`src/rtl/cam_pkg.sv`:
```
// Shared types and default geometry for the camera capture block.
package cam_pkg;

    localparam int unsigned DEF_H_PIXELS = 640;
    localparam int unsigned DEF_V_LINES  = 480;

    typedef struct packed {
        logic [4:0] r;
        logic [5:0] g;
        logic [4:0] b;
    } rgb565_t;

    typedef enum logic [1:0] {
        ST_IDLE,
        ST_WAIT_BLANK,
        ST_WAIT_ACTIVE,
        ST_CAPTURE
    } cam_state_e;

endpackage

```
`src/rtl/sync_edge.sv`:
```
// Multi-flop synchronizer for one asynchronous bit with rise/fall detection
// on the synchronized level.
module sync_edge #(
    parameter int unsigned SYNC_STAGES = 2
) (
    input  logic clk_i,
    input  logic rst_n_i,
    input  logic d_i,
    output logic level_o,
    output logic rise_o,
    output logic fall_o
);

    logic [SYNC_STAGES-1:0] sync_q, sync_d;
    logic                   prev_q, prev_d;

    always_comb begin
        sync_d = {sync_q[SYNC_STAGES-2:0], d_i};
        prev_d = sync_q[SYNC_STAGES-1];
    end

    always_ff @(posedge clk_i) begin
        if (!rst_n_i) begin
            sync_q <= '0;
            prev_q <= 1'b0;
        end else begin
            sync_q <= sync_d;
            prev_q <= prev_d;
        end
    end

    assign level_o = sync_q[SYNC_STAGES-1];
    assign rise_o  = level_o & ~prev_q;
    assign fall_o  = ~level_o & prev_q;

endmodule

```
`src/rtl/cam_capture.sv`:
```
// DVP-style camera capture: synchronizes the camera bus into clk_i, assembles
// byte pairs into RGB565 pixels and hands them out on a valid/ready port.
module cam_capture
    import cam_pkg::*;
#(
    parameter int unsigned SYNC_STAGES = 2,
    parameter int unsigned H_PIXELS    = DEF_H_PIXELS,
    parameter int unsigned V_LINES     = DEF_V_LINES
) (
    input  logic                        clk_i,
    input  logic                        rst_n_i,
    input  logic                        enable_i,
    input  logic                        cam_pclk_i,
    input  logic                        cam_vsync_i,
    input  logic                        cam_href_i,
    input  logic [7:0]                  cam_data_i,
    output logic [15:0]                 pixel_o,
    output logic                        pixel_valid_o,
    input  logic                        pixel_ready_i,
    output logic [$clog2(H_PIXELS)-1:0] col_o,
    output logic [$clog2(V_LINES)-1:0]  row_o,
    output logic                        frame_start_o,
    output logic                        line_end_o,
    output logic                        frame_end_o,
    output logic                        overflow_o,
    output logic                        size_err_o
);

    localparam int unsigned CW = $clog2(H_PIXELS);
    localparam int unsigned RW = $clog2(V_LINES);
    localparam logic [CW-1:0] COL_MAX = CW'(H_PIXELS - 1);
    localparam logic [RW-1:0] ROW_MAX = RW'(V_LINES - 1);

    logic pc_level, pc_rise, pc_fall;
    logic hr_level, hr_rise, hr_fall;
    logic vs_level, vs_rise, vs_fall;
    logic unused_edges;

    sync_edge #(.SYNC_STAGES(SYNC_STAGES)) u_pclk (
        .clk_i(clk_i), .rst_n_i(rst_n_i), .d_i(cam_pclk_i),
        .level_o(pc_level), .rise_o(pc_rise), .fall_o(pc_fall)
    );
    sync_edge #(.SYNC_STAGES(SYNC_STAGES)) u_href (
        .clk_i(clk_i), .rst_n_i(rst_n_i), .d_i(cam_href_i),
        .level_o(hr_level), .rise_o(hr_rise), .fall_o(hr_fall)
    );
    sync_edge #(.SYNC_STAGES(SYNC_STAGES)) u_vsync (
        .clk_i(clk_i), .rst_n_i(rst_n_i), .d_i(cam_vsync_i),
        .level_o(vs_level), .rise_o(vs_rise), .fall_o(vs_fall)
    );
    assign unused_edges = pc_level ^ pc_fall ^ hr_rise;

    // Same depth as the control bits so the byte is aligned with its pclk edge.
    logic [SYNC_STAGES-1:0][7:0] dsync_q, dsync_d;
    logic [7:0]                  data_s;
    assign dsync_d = {dsync_q[SYNC_STAGES-2:0], cam_data_i};
    assign data_s  = dsync_q[SYNC_STAGES-1];

    cam_state_e    state_q, state_d;
    logic [7:0]    hi_q, hi_d;
    logic          toggle_q, toggle_d;
    logic [CW-1:0] col_cnt_q, col_cnt_d;
    logic          col_full_q, col_full_d;
    logic [RW-1:0] row_cnt_q, row_cnt_d;
    logic          row_full_q, row_full_d;
    rgb565_t       pixel_q, pixel_d;
    logic          valid_q, valid_d;
    logic [CW-1:0] col_q, col_d;
    logic [RW-1:0] row_q, row_d;
    logic          fs_q, fs_d, le_q, le_d, fe_q, fe_d;
    logic          ovf_q, ovf_d, serr_q, serr_d;

    always_comb begin
        state_d    = state_q;
        hi_d       = hi_q;
        toggle_d   = toggle_q;
        col_cnt_d  = col_cnt_q;
        col_full_d = col_full_q;
        row_cnt_d  = row_cnt_q;
        row_full_d = row_full_q;
        pixel_d    = pixel_q;
        valid_d    = valid_q & ~pixel_ready_i;
        col_d      = col_q;
        row_d      = row_q;
        fs_d       = 1'b0;
        le_d       = 1'b0;
        fe_d       = 1'b0;
        ovf_d      = ovf_q;
        serr_d     = serr_q;

        unique case (state_q)
            ST_IDLE: if (enable_i) state_d = ST_WAIT_BLANK;
            ST_WAIT_BLANK: if (vs_level) state_d = ST_WAIT_ACTIVE;
            ST_WAIT_ACTIVE: begin
                if (vs_fall) begin
                    state_d    = ST_CAPTURE;
                    fs_d       = 1'b1;
                    toggle_d   = 1'b0;
                    col_cnt_d  = '0;
                    col_full_d = 1'b0;
                    row_cnt_d  = '0;
                    row_full_d = 1'b0;
                    ovf_d      = 1'b0;
                    serr_d     = 1'b0;
                end
            end
            ST_CAPTURE: begin
                if (vs_rise) begin
                    // Also the mid-line abort path: no line_end for a cut line.
                    state_d    = enable_i ? ST_WAIT_ACTIVE : ST_IDLE;
                    fe_d       = 1'b1;
                    toggle_d   = 1'b0;
                    col_cnt_d  = '0;
                    col_full_d = 1'b0;
                    row_cnt_d  = '0;
                    row_full_d = 1'b0;
                end else if (hr_fall) begin
                    le_d       = 1'b1;
                    toggle_d   = 1'b0;
                    col_cnt_d  = '0;
                    col_full_d = 1'b0;
                    if (row_cnt_q == ROW_MAX) row_full_d = 1'b1;
                    else                      row_cnt_d  = row_cnt_q + 1'b1;
                end else if (pc_rise && hr_level) begin
                    if (!toggle_q) begin
                        hi_d     = data_s;
                        toggle_d = 1'b1;
                    end else begin
                        toggle_d = 1'b0;
                        if (col_full_q || row_full_q) begin
                            serr_d = 1'b1;
                        end else begin
                            if (col_cnt_q == COL_MAX) col_full_d = 1'b1;
                            else                      col_cnt_d  = col_cnt_q + 1'b1;
                            if (valid_q && !pixel_ready_i) begin
                                ovf_d = 1'b1;
                            end else begin
                                pixel_d = rgb565_t'({hi_q, data_s});
                                col_d   = col_cnt_q;
                                row_d   = row_cnt_q;
                                valid_d = 1'b1;
                            end
                        end
                    end
                end
            end
            default: state_d = ST_IDLE;
        endcase
    end

    always_ff @(posedge clk_i) begin
        if (!rst_n_i) begin
            state_q    <= ST_IDLE;
            dsync_q    <= '0;
            hi_q       <= '0;
            toggle_q   <= 1'b0;
            col_cnt_q  <= '0;
            col_full_q <= 1'b0;
            row_cnt_q  <= '0;
            row_full_q <= 1'b0;
            pixel_q    <= '0;
            valid_q    <= 1'b0;
            col_q      <= '0;
            row_q      <= '0;
            fs_q       <= 1'b0;
            le_q       <= 1'b0;
            fe_q       <= 1'b0;
            ovf_q      <= 1'b0;
            serr_q     <= 1'b0;
        end else begin
            state_q    <= state_d;
            dsync_q    <= dsync_d;
            hi_q       <= hi_d;
            toggle_q   <= toggle_d;
            col_cnt_q  <= col_cnt_d;
            col_full_q <= col_full_d;
            row_cnt_q  <= row_cnt_d;
            row_full_q <= row_full_d;
            pixel_q    <= pixel_d;
            valid_q    <= valid_d;
            col_q      <= col_d;
            row_q      <= row_d;
            fs_q       <= fs_d;
            le_q       <= le_d;
            fe_q       <= fe_d;
            ovf_q      <= ovf_d;
            serr_q     <= serr_d;
        end
    end

    assign pixel_o       = pixel_q;
    assign pixel_valid_o = valid_q;
    assign col_o         = col_q;
    assign row_o         = row_q;
    assign frame_start_o = fs_q;
    assign line_end_o    = le_q;
    assign frame_end_o   = fe_q;
    assign overflow_o    = ovf_q;
    assign size_err_o    = serr_q;

endmodule

```
`config.mk`:
```
export PLATFORM = ihp-sg13g2
export DESIGN_NAME = cam_capture
export DESIGN_NICKNAME = d
export VERILOG_FILES = /design/src/rtl/cam_pkg.sv /design/src/rtl/sync_edge.sv /design/src/rtl/cam_capture.sv
export SDC_FILE = /design/constraint.sdc
export NUM_CORES = 1
export LEC_CHECK = 0
export BUFFER_PORTS_ARGS = -buffer_cell sg13g2_buf_2
export CAP_MARGIN = 15
export CORE_MARGIN = 22
export CORE_UTILIZATION = 40
export CTS_CLUSTER_DIAMETER = 100
export DETAILED_ROUTE_END_ITERATION = 8
export PLACE_DENSITY = 0.63
export SLEW_MARGIN = 0
export SYNTH_ARGS = -nofsm -noshare
export SYNTH_HDL_FRONTEND = slang
export SYNTH_SLANG_ARGS = --single-unit
```
`constraint.sdc`:
```
create_clock -name clk_i -period 3.59 [get_ports clk_i]
set_clock_uncertainty 0.2 [all_clocks]
set_input_delay 1.077 -clock clk_i [delete_from_list [all_inputs] [get_ports clk_i]]
set_output_delay 1.077 -clock clk_i [all_outputs]
set_load 0.02 [all_outputs]
```
Word level (Yosys, flattened, before mapping)
Index checks and enable logic that the tools add are counted.
{"block": "classes", "div_mod_pow": 0, "bitwise": 17, "n_reduce_logical": 19, "multipliers": 0, "n_lt_le_gt_ge": 0, "addsub": 2, "eq_ne": 24, "mux": 59, "n_shift": 0}
{"operator": "two-way mux 10 bit", "count": 7}
{"operator": "two-way mux 9 bit", "count": 4}
{"operator": "two-way mux 1 bit", "count": 35}
{"operator": "!= test 4 x 3 -> 1 bit (second input constant)", "count": 5}
{"operator": "one-hot mux 10 bit (2 select lines)", "count": 1}
{"operator": "one-hot mux 9 bit (2 select lines)", "count": 1}
{"operator": "!= test 2 bit (second input constant)", "count": 8}
{"operator": "AND reduction 7 bit", "count": 2}
{"operator": "NOT 1 bit", "count": 12}
{"operator": "AND reduction 4 bit", "count": 3}
{"operator": "AND reduction 6 bit", "count": 2}
{"operator": "adder 10 x 1 -> 10 bit (second input constant)", "count": 1}
{"operator": "equality test 10 bit (second input constant)", "count": 1}
{"operator": "two-way mux 2 bit", "count": 5}
{"operator": "one-hot mux 1 bit (2 select lines)", "count": 5}
{"operator": "adder 9 x 1 -> 9 bit (second input constant)", "count": 1}
{"operator": "equality test 9 bit (second input constant)", "count": 1}
{"operator": "!= test 3 x 2 -> 1 bit (second input constant)", "count": 3}
{"operator": "one-hot mux 2 bit (4 select lines)", "count": 1}
{"operator": "AND reduction 8 bit", "count": 1}
{"operator": "!= test 2 x 1 -> 1 bit (second input constant)", "count": 3}
{"operator": "AND 1 bit", "count": 5}
{"operator": "AND reduction 5 bit", "count": 1}
{"operator": "equality test 2 bit (second input constant)", "count": 2}
{"operator": "other kinds (9)", "count": 11}
{"block": "totals", "ram_bits": 0, "latch_bits": 0, "rom_bits": 0, "register_bits": 98, "n_memories": 0}

Logic depth before layout (Yosys ltp)
Gate-level depths: netlist of run 1.
{"block": "logic_depth", "depth_word": 9, "depth_mapped": 7, "mapped_depth_nobuf": 5}

Modules after synthesis
A second synthesis of run 1 with hierarchy kept.
{"block": "hier_totals", "cells_unflattened": 388, "area_unflattened_um2": 7909.0}
{"mod": "cam_capture", "cells_per_inst": 361, "area_per_inst_um2": 7288.4, "n_inst": 1}
{"mod": "sync_edge", "cells_per_inst": 9, "area_per_inst_um2": 206.8, "n_inst": 3}

Worst setup path before layout of run 1
OpenSTA, ideal clock, no wires.
{"block": "synth_path", "path_type": "input-to-reg", "start": "input port rst_n_i", "end": "register col_cnt_q[6]", "arrival_ps": 1760, "path_stages": 5, "path_slack_ps": 1507, "path_cell_list": "buf_1 -> nand4_1 -> nor3_1 -> a21oi_1 -> a21oi_1"}
{"element": "start, declared", "line": "cam_capture.sv:11", "source": "input logic rst_n_i,"}
{"element": "end signal, assigned", "line": "cam_capture.sv:175", "source": "col_cnt_q <= col_cnt_d;"}
{"element": "end, declared", "line": "cam_capture.sv:62", "source": "logic [CW-1:0] col_cnt_q, col_cnt_d;"}

Final worst setup path of run 1
{"block": "layout_path", "start": "input port pixel_ready_i", "end": "register pixel_q, in the netlist pixel_o[9]"}
{"block": "layout_via", "elab_chain_cells": 4}
{"element": "start, declared", "line": "cam_capture.sv:19", "source": "input logic pixel_ready_i,"}
{"element": "zero test 1 bit", "line": "cam_capture.sv:135", "source": "if (valid_q && !pixel_ready_i) begin"}
{"element": "logical AND 1 bit", "line": "cam_capture.sv:135"}
{"element": "NOT 1 bit (no source line)"}
{"element": "AND reduction 7 bit (no source line)"}
{"element": "end signal, assigned", "line": "cam_capture.sv:179", "source": "pixel_q <= pixel_d;"}
{"element": "end, declared", "line": "cam_capture.sv:66", "source": "rgb565_t pixel_q, pixel_d;"}
Every way passes these cells.
A chain may end at the register's enable or synchronous reset.

==> results of run 1 <==
-- layer usage --
| metal | vias to the layer above | track usage [%] | wire, µm |
|---|---|---|---|
| Metal3 | 73 | 8.46 | 5580 |
| Metal2 | 1310 | 14.6 | 7440 |
| Metal4 | 4 | 0 | 363 |
| Metal5 | - | 0 | 8 |
| Metal1 | 1746 | - | - |
-- worst paths after layout --
kind	slack, ns	cells after the start	from	end
setup / recovery	1.26	7	pixel_ready_i	pixel_o[9]$_SDFFE_PN0P_
hold / removal	0.06	1	dsync_d[15]$_SDFF_PN0_	data_s[7]$_SDFF_PN0_
setup reg to reg	1.47	7	u_href.sync_q[1]$_SDFF_PN0_	pixel_o[9]$_SDFFE_PN0P_
hold reg to reg	0.06	1	dsync_d[15]$_SDFF_PN0_	data_s[7]$_SDFF_PN0_
-- Yosys cell counts (all sizes together) --
cell type  number
nor2           19
and2           69
buf            17
nor4            3
mux2           36
nand3          14
or3             2
a21o            4
tiehi           1
inv            16
and3            4
and4            4
o21ai          16
nand3b          2
a21oi          27
nand2          27
or4             3
a22oi           5
nor3           14
or2             2
dfrbpq         98
nand4           7
a221oi          1
nand2b         18
nor2b           3
-- registers in the layout (all words and copies together) (netlist names), 8 cells and up --
name       cells
col_cnt_q     10
col_o         10
data_s         8
dsync_d        8
hi_q           8
pixel_o       16
row_cnt_q      9
row_o          9
-- worst max-delay path: stages --
cell and delay, ns:
sg13g2_buf_2 0.05, sg13g2_nand2b_1 0.09, sg13g2_nand3_1 0.37, sg13g2_buf_2 0.24, sg13g2_buf_1 0.21, sg13g2_mux2_1 0.18
sg13g2_and2_1 0.09
-- layout make-up --
type                    count  area (µm²)
repair buffers             75         646
clock buffers              17         749
multi-input cells         280        2930
fillers                  1155        9800
flip-flops and latches     98        4800
inverters                  16        87.1
tie cells                  98         711
clock inverters            14        76.2
-- stage by stage --
step	utilization (%)	hold slack, ns	area [µm²]	cells	setup slack, ns
2_1_floorplan	-	0.0490	8780	509	1.51
3_3_place_gp	46.3	0.0507	9180	567	0.989
3_5_place_dp	46.3	0.0520	9180	567	0.924
4_1_cts	50.5	0.0542	10000	598	1.23
5_1_grt	50.5	0.0602	10000	598	1.15
6_report	50.5	0.0586	10000	598	1.26
-- cells by family (layout without fill, tap and decap cells) --
logic type | Yosys count | in the layout | synth area share [%]
AO/OA/AOI/OAI | 53 | 53 | 6.31
flip-flops | 98 | 98 | 59.5
other | 1 | 98 | 0.0899
multiplexers | 36 | 36 | 8.09
AND/OR/NAND/NOR | 191 | 191 | 21.9
buffers and inverters | 33 | 122 | 4.14
-- power groups by stage --
stage / Clock [W] / Combinational (W) / Sequential (W)
3_5_place_dp: 0 / 0.0000459 / 0.00152
4_1_cts: 0.00103 / 0.0000460 / 0.00150
2_1_floorplan: 0 / 0.0000324 / 0.00152
5_1_grt: 0.00108 / 0.0000544 / 0.00150
6_report: 0.00101 / 0.0000466 / 0.00150
3_3_place_gp: 0 / 0.0000448 / 0.00152
==> summary.txt, run 1 <==
GRT
  • Global-route wire length before repair: 21.4 mm
  • Total GRT Usage: 5.58%
  • Via count of the first global-routing pass: 3279
  • Initial antenna violation count: 0
  • Leftover overflow at the end of global routing: 0
  • Maximum number of pins on one net before global-route repair: 17

Drt
  • Wire length per cell: 22.4 µm
  • Count of unresolved DRC violations after routing: 0
  • Number of routed nets with antenna violations: 0
  • Via density per instance: 5.24
  • Detailed-router iteration count before antenna repair: 4
  • Detailed-route wire length: 13.4 mm
  • Routed vias: 3133
  • Number of violations reported at the end of detailed-routing iteration 0: 185

Layout
  • Number of nets at the end of the flow: 601
  • Commonest non-fill, non-tap cells in the layout: sg13g2_dfrbpq_1 (98), sg13g2_tiehi (98), sg13g2_and2_1 (69)
  • Area grow syn2layout: 23.9%
  • Inserted Diodes: 0
  • Fraction of layout instances using a drive strength above 1: 12.9%

Clock tree
  • TritonCTS Sinks: 98
  • Longest Clk Path Bufs: 2
  • Cts bufs inserted: 17
  • Total number of H-tree levels: 4
  • Clock edge transition at the registers on the reported setup and hold paths: 0.03 ns
  • Clock tree from TritonCTS: done
  • Total setup buffers inserted after CTS: 0
  • Quantity of hold-fixing buffers added after cts: 0
  • Root buffer selected by CTS: sg13g2_buf_8
  • Total of cells resized after clock tree synthesis: 0
  • Worst-Skew Late Latency: 0.30 ns

Yosys
  • Mapped Area: 8070 µm²
  • Number of register bits inferred by synthesis: 98
  • Cell type with the highest aggregate area in the netlist: sg13g2_dfrbpq_1
  • Top-area cell type share of the netlist area: 59.5%
  • Count of cell types in the netlist: 30
  • Synthesis warning total: 1
  • Number of instances in the synthesized netlist: 412
  • Average cell area after synthesis: 19.6 µm²
  • Sequential share of the synthesized area: 59.5%
  • Top cells by area, synth: sg13g2_dfrbpq_1 (59%), sg13g2_mux2_1 (8.1%), sg13g2_and2_1 (7.8%)

Pwr
  • Switching power of the nets: 0.000373 W
  • Design internal power: 0.00219 W
  • Maximum VDD drop: 2.44 mV
  • Seq pwr share: 58.6%
  • Lkg Pwr: 658 nW
  • Combinational Power Share: 1.8%
  • Power Total: 0.00256 W
  • Clk network pwr share: 39.5%
  • Power density over the cells: 256 nW/µm²
  • Switching fraction of total power: 14.6%

STA
  • Fmax: 0.430 GHz
  • Final Setup Violations: 0
  • Slew at the pin with the worst max-slew slack: 0.621 ns
  • Count of final max-slew check failures: 0
  • Max-Slew Margin vs Limit: 75.2%
  • Max-fanout violation count: 1
  • Tcrit/Tclk final: 64.8%
  • Tmin final: 2.33 ns
  • Unrepaired setup endpoints after global routing: false
  • Hold Vio Cnt, Final: 0
  • Accumulated negative setup slack: 0 ns

Setup path
  • CP Capture Type: flop
  • Maximum net fanout on the critical path: 8
  • Crit start category: primary input
  • Arrival @ worst endpoint: 2.30 ns
  • Critical path start-end classification: in -> reg
  • Required time of the critical path: 3.57 ns

Placed design
  • Detailed Place HPWL: 10.3 mm
  • Port-buffer cells: 55
  • Weighted congestion reported at the end of routability-driven placement: 0.495

Floorplan
  • N_taps: 0
  • Chip width: 186 µm
  • Floorplan die height: 186 µm
  • Placeable core region: 19800 µm²
  • I/O pin cnt: 56
  • Initial standard-cell utilization of the core: 40.8%
  • Area enclosed by the die boundary: 34600 µm²
  • Row cnt: 37

Run
  • Max_cap viols: 0

Outcome
  • Status: finished, violations left
  • Violations in the final reports: max-fanout violations

Hold path
  • Worst hold path type: reg -> reg
Note: power is estimated with default switching activity, not from simulation.
==> run 2, diff against run 1 <==
- PLACE_DENSITY: 0.63 -> 0.65
- clock period: 3.59 -> 2.06 ns (I/O delays scaled with it)
==> summary.txt, run 2 (synthesis gave the netlist of run 1 again) <==
Outcome
  • Status: finished, violations left
  • Violations in the final reports: max-fanout violations

Pwr
  • Seq pwr share: 58.8%
  • Design internal power: 0.00382 W
  • Maximum VDD drop: 5.10 mV
  • Switching power of the nets: 0.000637 W
  • Lkg Pwr: 664 nW
  • Combinational Power Share: 1.8%
  • Clk network pwr share: 39.3%
  • Power density over the cells: 443 nW/µm²
  • Switching fraction of total power: 14.3%

Clock tree
  • Cts bufs inserted: 17
  • Total number of H-tree levels: 4
  • Total of cells resized after clock tree synthesis: 0
  • TritonCTS Sinks: 98
  • Worst-Skew Late Latency: 0.30 ns
  • Longest Clk Path Bufs: 2
  • Quantity of hold-fixing buffers added after cts: 0
  • Root buffer selected by CTS: sg13g2_buf_8
  • Clock tree from TritonCTS: done
  • Total setup buffers inserted after CTS: 0
  • Clock edge transition at the registers on the reported setup and hold paths: 0.03 ns

GRT
  • Initial antenna violation count: 0
  • Via count of the first global-routing pass: 3312
  • Global-route wire length before repair: 20.7 mm
  • Leftover overflow at the end of global routing: 0
  • Total GRT Usage: 5.34%
  • Maximum number of pins on one net before global-route repair: 17

STA
  • Fmax: 0.563 GHz
  • Count of final max-slew check failures: 0
  • Tmin final: 1.78 ns
  • Tcrit/Tclk final: 86.3%
  • Hold Vio Cnt, Final: 0
  • Slew at the pin with the worst max-slew slack: 0.371 ns
  • Final Setup Violations: 0
  • Max-fanout violation count: 1
  • Max-Slew Margin vs Limit: 85.2%
  • Unrepaired setup endpoints after global routing: false
  • Accumulated negative setup slack: 0 ns

Setup path
  • Critical path start-end classification: reg -> reg
  • R2R Path Start: u_href.sync_q[1]$_SDFF_PN0_
  • Worst flop-to-flop path endpoint: pixel_o[14]$_SDFFE_PN0P_
  • CP Capture Type: flop
  • Crit start category: flop
  • Logic depth of the worst register-to-register path: 7
  • First element of the critical path: u_href.sync_q[1]$_SDFF_PN0_
  • Arrival @ worst endpoint: 1.75 ns
  • Required time of the critical path: 2.03 ns
  • Maximum net fanout on the critical path: 6
  • Slack of the worst reg-to-reg path: 0.28 ns

Layout
  • Area grow syn2layout: 24.5%
  • Commonest non-fill, non-tap cells in the layout: sg13g2_dfrbpq_1 (98), sg13g2_tiehi (98), sg13g2_and2_1 (69)
  • Inserted Diodes: 0
  • Final design area excluding fillers: 10000 µm²
  • Reg area: 4800 µm²
  • Fill cell count: 1131
  • Post-layout util: 50.7%
  • Fraction of layout instances using a drive strength above 1: 13.1%
  • Total area of multi-input combinational cells: 2930 µm²
  • Number of nets at the end of the flow: 606
  • Largest register FFs: 16
  • Fin cells: 603

Hold path
  • Worst hold path type: reg -> reg
  • WHS Endpoint: data_s[2]$_SDFF_PN0_
  • Start point of the worst min-delay path: dsync_d[10]$_SDFF_PN0_
  • Worst hold path depth: 1

Floorplan
  • Area enclosed by the die boundary: 34600 µm²
  • Chip width: 186 µm
  • Placeable core region: 19800 µm²
  • Row cnt: 37
  • N_taps: 0
  • I/O pin cnt: 56
  • Floorplan die height: 186 µm
  • Initial standard-cell utilization of the core: 40.8%

Run
  • Max_cap viols: 0

Drt
  • Detailed-route wire length: 13.0 mm
  • Number of routed nets with antenna violations: 0
  • Wire length per cell: 21.5 µm
  • Metal2 routed wirelength after detailed routing: 7.07 mm
  • Detailed-router iteration count before antenna repair: 5
  • Routed Metal3 length: 5.65 mm
  • Number of violations reported at the end of detailed-routing iteration 0: 161
  • Routed vias: 3158
  • Via density per instance: 5.24
  • Count of unresolved DRC violations after routing: 0
  • Routed length on Metal4: 268 µm

Placed design
  • Standard cell area after detailed placement: 9220 µm²
  • Weighted congestion reported at the end of routability-driven placement: 0.495
  • Cells after DPL: 572
  • Port-buffer cells: 55
  • Detailed Place HPWL: 10.1 mm
==> run 2: cell count changes in the layout (fill, tap and decap cells not counted) <==
cell	delta
sg13g2_buf_2	+1
sg13g2_buf_1	+3
sg13g2_buf_4	+1
==> run 2: layout make-up <==
type / count / area share, %
Inverter: 16 / 0.867
Multi-Input combinational cell: 280 / 29.2
Clock inverter: 14 / 0.759
Timing Repair Buffer: 80 / 6.88
Clock buffer: 17 / 7.46
Tie cell: 98 / 7.08
Sequential cell: 98 / 47.8
==> run 2: worst max-delay path by stage <==
stage	endpoint	slack (ns)	cells past startpoint
CTS	pixel_o[6]$_SDFFE_PN0P_	0.28	7
detailed placement	pixel_o[6]$_SDFFE_PN0P_	0.17	7
floorplan	col_cnt_q[6]$_SDFFE_PN0P_	0.44	5
finish	pixel_o[14]$_SDFFE_PN0P_	0.28	7
global placement	pixel_o[14]$_SDFFE_PN0P_	0.21	7
global route	pixel_o[14]$_SDFFE_PN0P_	0.15	7
==> run 2: power by group through the flow <==
stage | clock network, W | registers, W | logic, W
6_report | 0.00175 | 0.00262 | 0.0000809
5_1_grt | 0.00187 | 0.00262 | 0.0000936
4_1_cts | 0.00179 | 0.00262 | 0.0000787
3_5_place_dp | 0 | 0.00264 | 0.0000786
3_3_place_gp | 0 | 0.00264 | 0.0000774
2_1_floorplan | 0 | 0.00264 | 0.0000564
==> run 2: worst max-delay path: stages (launching register included) <==
cell             delay (ns)
sg13g2_dfrbpq_1        0.20
sg13g2_nand3b_1        0.26
sg13g2_nor3_2          0.22
sg13g2_nand3_1         0.14
sg13g2_buf_1           0.18
sg13g2_buf_1           0.20
sg13g2_mux2_1          0.17
sg13g2_and2_1          0.09
==> run 2: stage by stage <==
| step | setup WS [ns] | power [W] | hold WS [ns] |
|---|---|---|---|
| finish | 0.283 | 0.00445 | 0.0592 |
| detailed placement | 0.169 | 0.00272 | 0.0508 |
| global placement | 0.206 | 0.00272 | 0.0510 |
| global route | 0.152 | 0.00458 | 0.0655 |
| CTS | 0.282 | 0.00449 | 0.0594 |
| floorplan | 0.436 | 0.00270 | 0.0490 |
==> run 2: layer usage <==
| metal | track usage, % | vias to the layer above | part of all wire [%] |
|---|---|---|---|
| Metal1 | - | 1753 | - |
| Metal2 | 13.7 | 1344 | 54 |
| Metal3 | 8.32 | 61 | 44 |
| Metal4 | 0 | 0 | 2.1 |
| Metal5 | 0 | - | 0 |
==> run 3, diff against run 2 <==
- CORE_UTILIZATION: 40 -> 46
- PLACE_DENSITY: 0.65 -> 0.7
- clock period: 2.06 -> 2 ns (I/O delays scaled with it)
==> summary.txt, run 3 (synthesis gave the netlist of run 1 again) <==
STA
  • Accumulated negative setup slack: 0 ns
  • Hold Vio Cnt, Final: 0
  • Fin worst setup slack: 0.272 ns
  • Slew at the pin with the worst max-slew slack: 0.356 ns
  • Max-Slew Margin vs Limit: 85.8%
  • Max-fanout violation count: 1
  • Unrepaired setup endpoints after global routing: false
  • Tmin final: 1.73 ns
  • Count of final max-slew check failures: 0
  • Final Setup Violations: 0
  • Tcrit/Tclk final: 86.4%
  • Fmax: 0.579 GHz

Clock tree
  • Worst-Skew Late Latency: 0.34 ns
  • Clock edge transition at the registers on the reported setup and hold paths: 0.04 ns
  • Total of cells resized after clock tree synthesis: 0
  • Longest Clk Path Bufs: 2
  • Total number of H-tree levels: 4
  • Clock tree from TritonCTS: done
  • Quantity of hold-fixing buffers added after cts: 0
  • TritonCTS Sinks: 98
  • Total setup buffers inserted after CTS: 0
  • Root buffer selected by CTS: sg13g2_buf_4
  • Cts bufs inserted: 17

Drt
  • Wire length per cell: 21.5 µm
  • Routed vias: 3142
  • Via density per instance: 5.18
  • Count of unresolved DRC violations after routing: 0
  • Number of routed nets with antenna violations: 0
  • Detailed-router iteration count before antenna repair: 4
  • Number of violations reported at the end of detailed-routing iteration 0: 137
  • Detailed-route wire length: 13.1 mm

Pwr
  • Switching fraction of total power: 14.4%
  • Maximum VDD drop: 4.18 mV
  • Lkg Pwr: 494 nW
  • Combinational Power Share: 2.2%
  • Power Total: 0.00390 W
  • Seq pwr share: 69.2%
  • Power density over the cells: 400 nW/µm²
  • Design internal power: 0.00333 W
  • Clk network pwr share: 28.6%
  • Switching power of the nets: 0.000562 W

Layout
  • Fin cells: 607
  • Inserted Diodes: 0
  • Fill cell count: 931
  • Commonest non-fill, non-tap cells in the layout: sg13g2_dfrbpq_1 (98), sg13g2_tiehi (98), sg13g2_and2_1 (69)
  • Largest register FFs: 16
  • Number of nets at the end of the flow: 610
  • Fraction of layout instances using a drive strength above 1: 13.2%
  • Area grow syn2layout: 20.6%

GRT
  • Initial antenna violation count: 0
  • Maximum number of pins on one net before global-route repair: 17
  • Via count of the first global-routing pass: 3281
  • Global-route wire length before repair: 21.0 mm
  • Leftover overflow at the end of global routing: 0
  • Total GRT Usage: 5.95%

Floorplan
  • Row cnt: 34
  • Initial standard-cell utilization of the core: 47.6%
  • Floorplan die height: 176 µm
  • Area enclosed by the die boundary: 31100 µm²
  • N_taps: 0
  • I/O pin cnt: 56
  • Placeable core region: 17000 µm²
  • Chip width: 176 µm

Setup path
  • CP Capture Type: flop
  • Required time of the critical path: 2.03 ns
  • Critical path start-end classification: reg -> reg
  • Slack of the worst reg-to-reg path: 0.27 ns
  • R2R Path Start: u_href.sync_q[1]$_SDFF_PN0_
  • First element of the critical path: u_href.sync_q[1]$_SDFF_PN0_
  • Crit start category: flop
  • Maximum net fanout on the critical path: 6
  • Arrival @ worst endpoint: 1.75 ns

Placed design
  • Port-buffer cells: 55
  • Detailed Place HPWL: 10.1 mm
  • Weighted congestion reported at the end of routability-driven placement: 0.494
  • Worst setup slack after placement: 0.196 ns
  • Cells after DPL: 576

Hold path
  • Start point of the worst min-delay path: dsync_d[13]$_SDFF_PN0_
  • Worst hold path type: reg -> reg

Outcome
  • Violations in the final reports: max-fanout violations
  • Status: finished, violations left

Run
  • Max_cap viols: 0
run 3: changes by cell type in the layout (fill, tap and decap cells not counted), sizes merged:
cell and delta:
buf +4
run 3: per-stage QoR:
step	instance area, µm²	hold slack [ns]	util (%)
floorplan	8780	0.0490	-
global placement	9270	0.0497	54.6
detailed placement	9270	0.0505	54.6
CTS	9730	0.0600	57.4
global route	9730	0.0637	57.4
finish	9730	0.0582	57.4
run 3: final timing paths:
path                             end  cells after the start
max          pixel_o[2]$_SDFFE_PN0P_                      7
max reg2reg  pixel_o[2]$_SDFFE_PN0P_                      7
min reg2reg     data_s[5]$_SDFF_PN0_                      1
min             data_s[5]$_SDFF_PN0_                      1
run 3: metal layers:
layer	part of all wire, %	wire length, µm	track usage [%]
Metal5	0	0	0
Metal4	1.5	202	0.0730
Metal3	42	5470	8.91
Metal2	57	7400	15.6
run 3: worst max-delay path, cell delays in order (launching register included):
cell and delay (ns):
sg13g2_dfrbpq_1 0.20, sg13g2_nand3b_1 0.25, sg13g2_nor3_2 0.22, sg13g2_nand3_1 0.19
sg13g2_buf_1 0.13, sg13g2_buf_1 0.16, sg13g2_mux2_1 0.17, sg13g2_and2_1 0.08
run 3: power groups by stage:
stage               clock network, W  registers [W]   logic, W
floorplan                          0        0.00272  0.0000581
global placement                   0        0.00272  0.0000815
detailed placement                 0        0.00272  0.0000833
CTS                          0.00116        0.00269  0.0000834
global route                 0.00123        0.00269  0.0000981
finish                       0.00112        0.00269  0.0000856
run 3: area by class of cell:
| cell class | count | area, µm² | share of cell area (%) |
|---|---|---|---|
| sequential | 98 | 4800 | 49.3 |
| multi-input combinational | 280 | 2930 | 30.1 |
| timing repair buffer | 84 | 737 | 7.57 |
| tie | 98 | 711 | 7.31 |
| clock buffer | 17 | 392 | 4.03 |
| inverter | 16 | 87.1 | 0.895 |
| clock inverter | 14 | 76.2 | 0.783 |
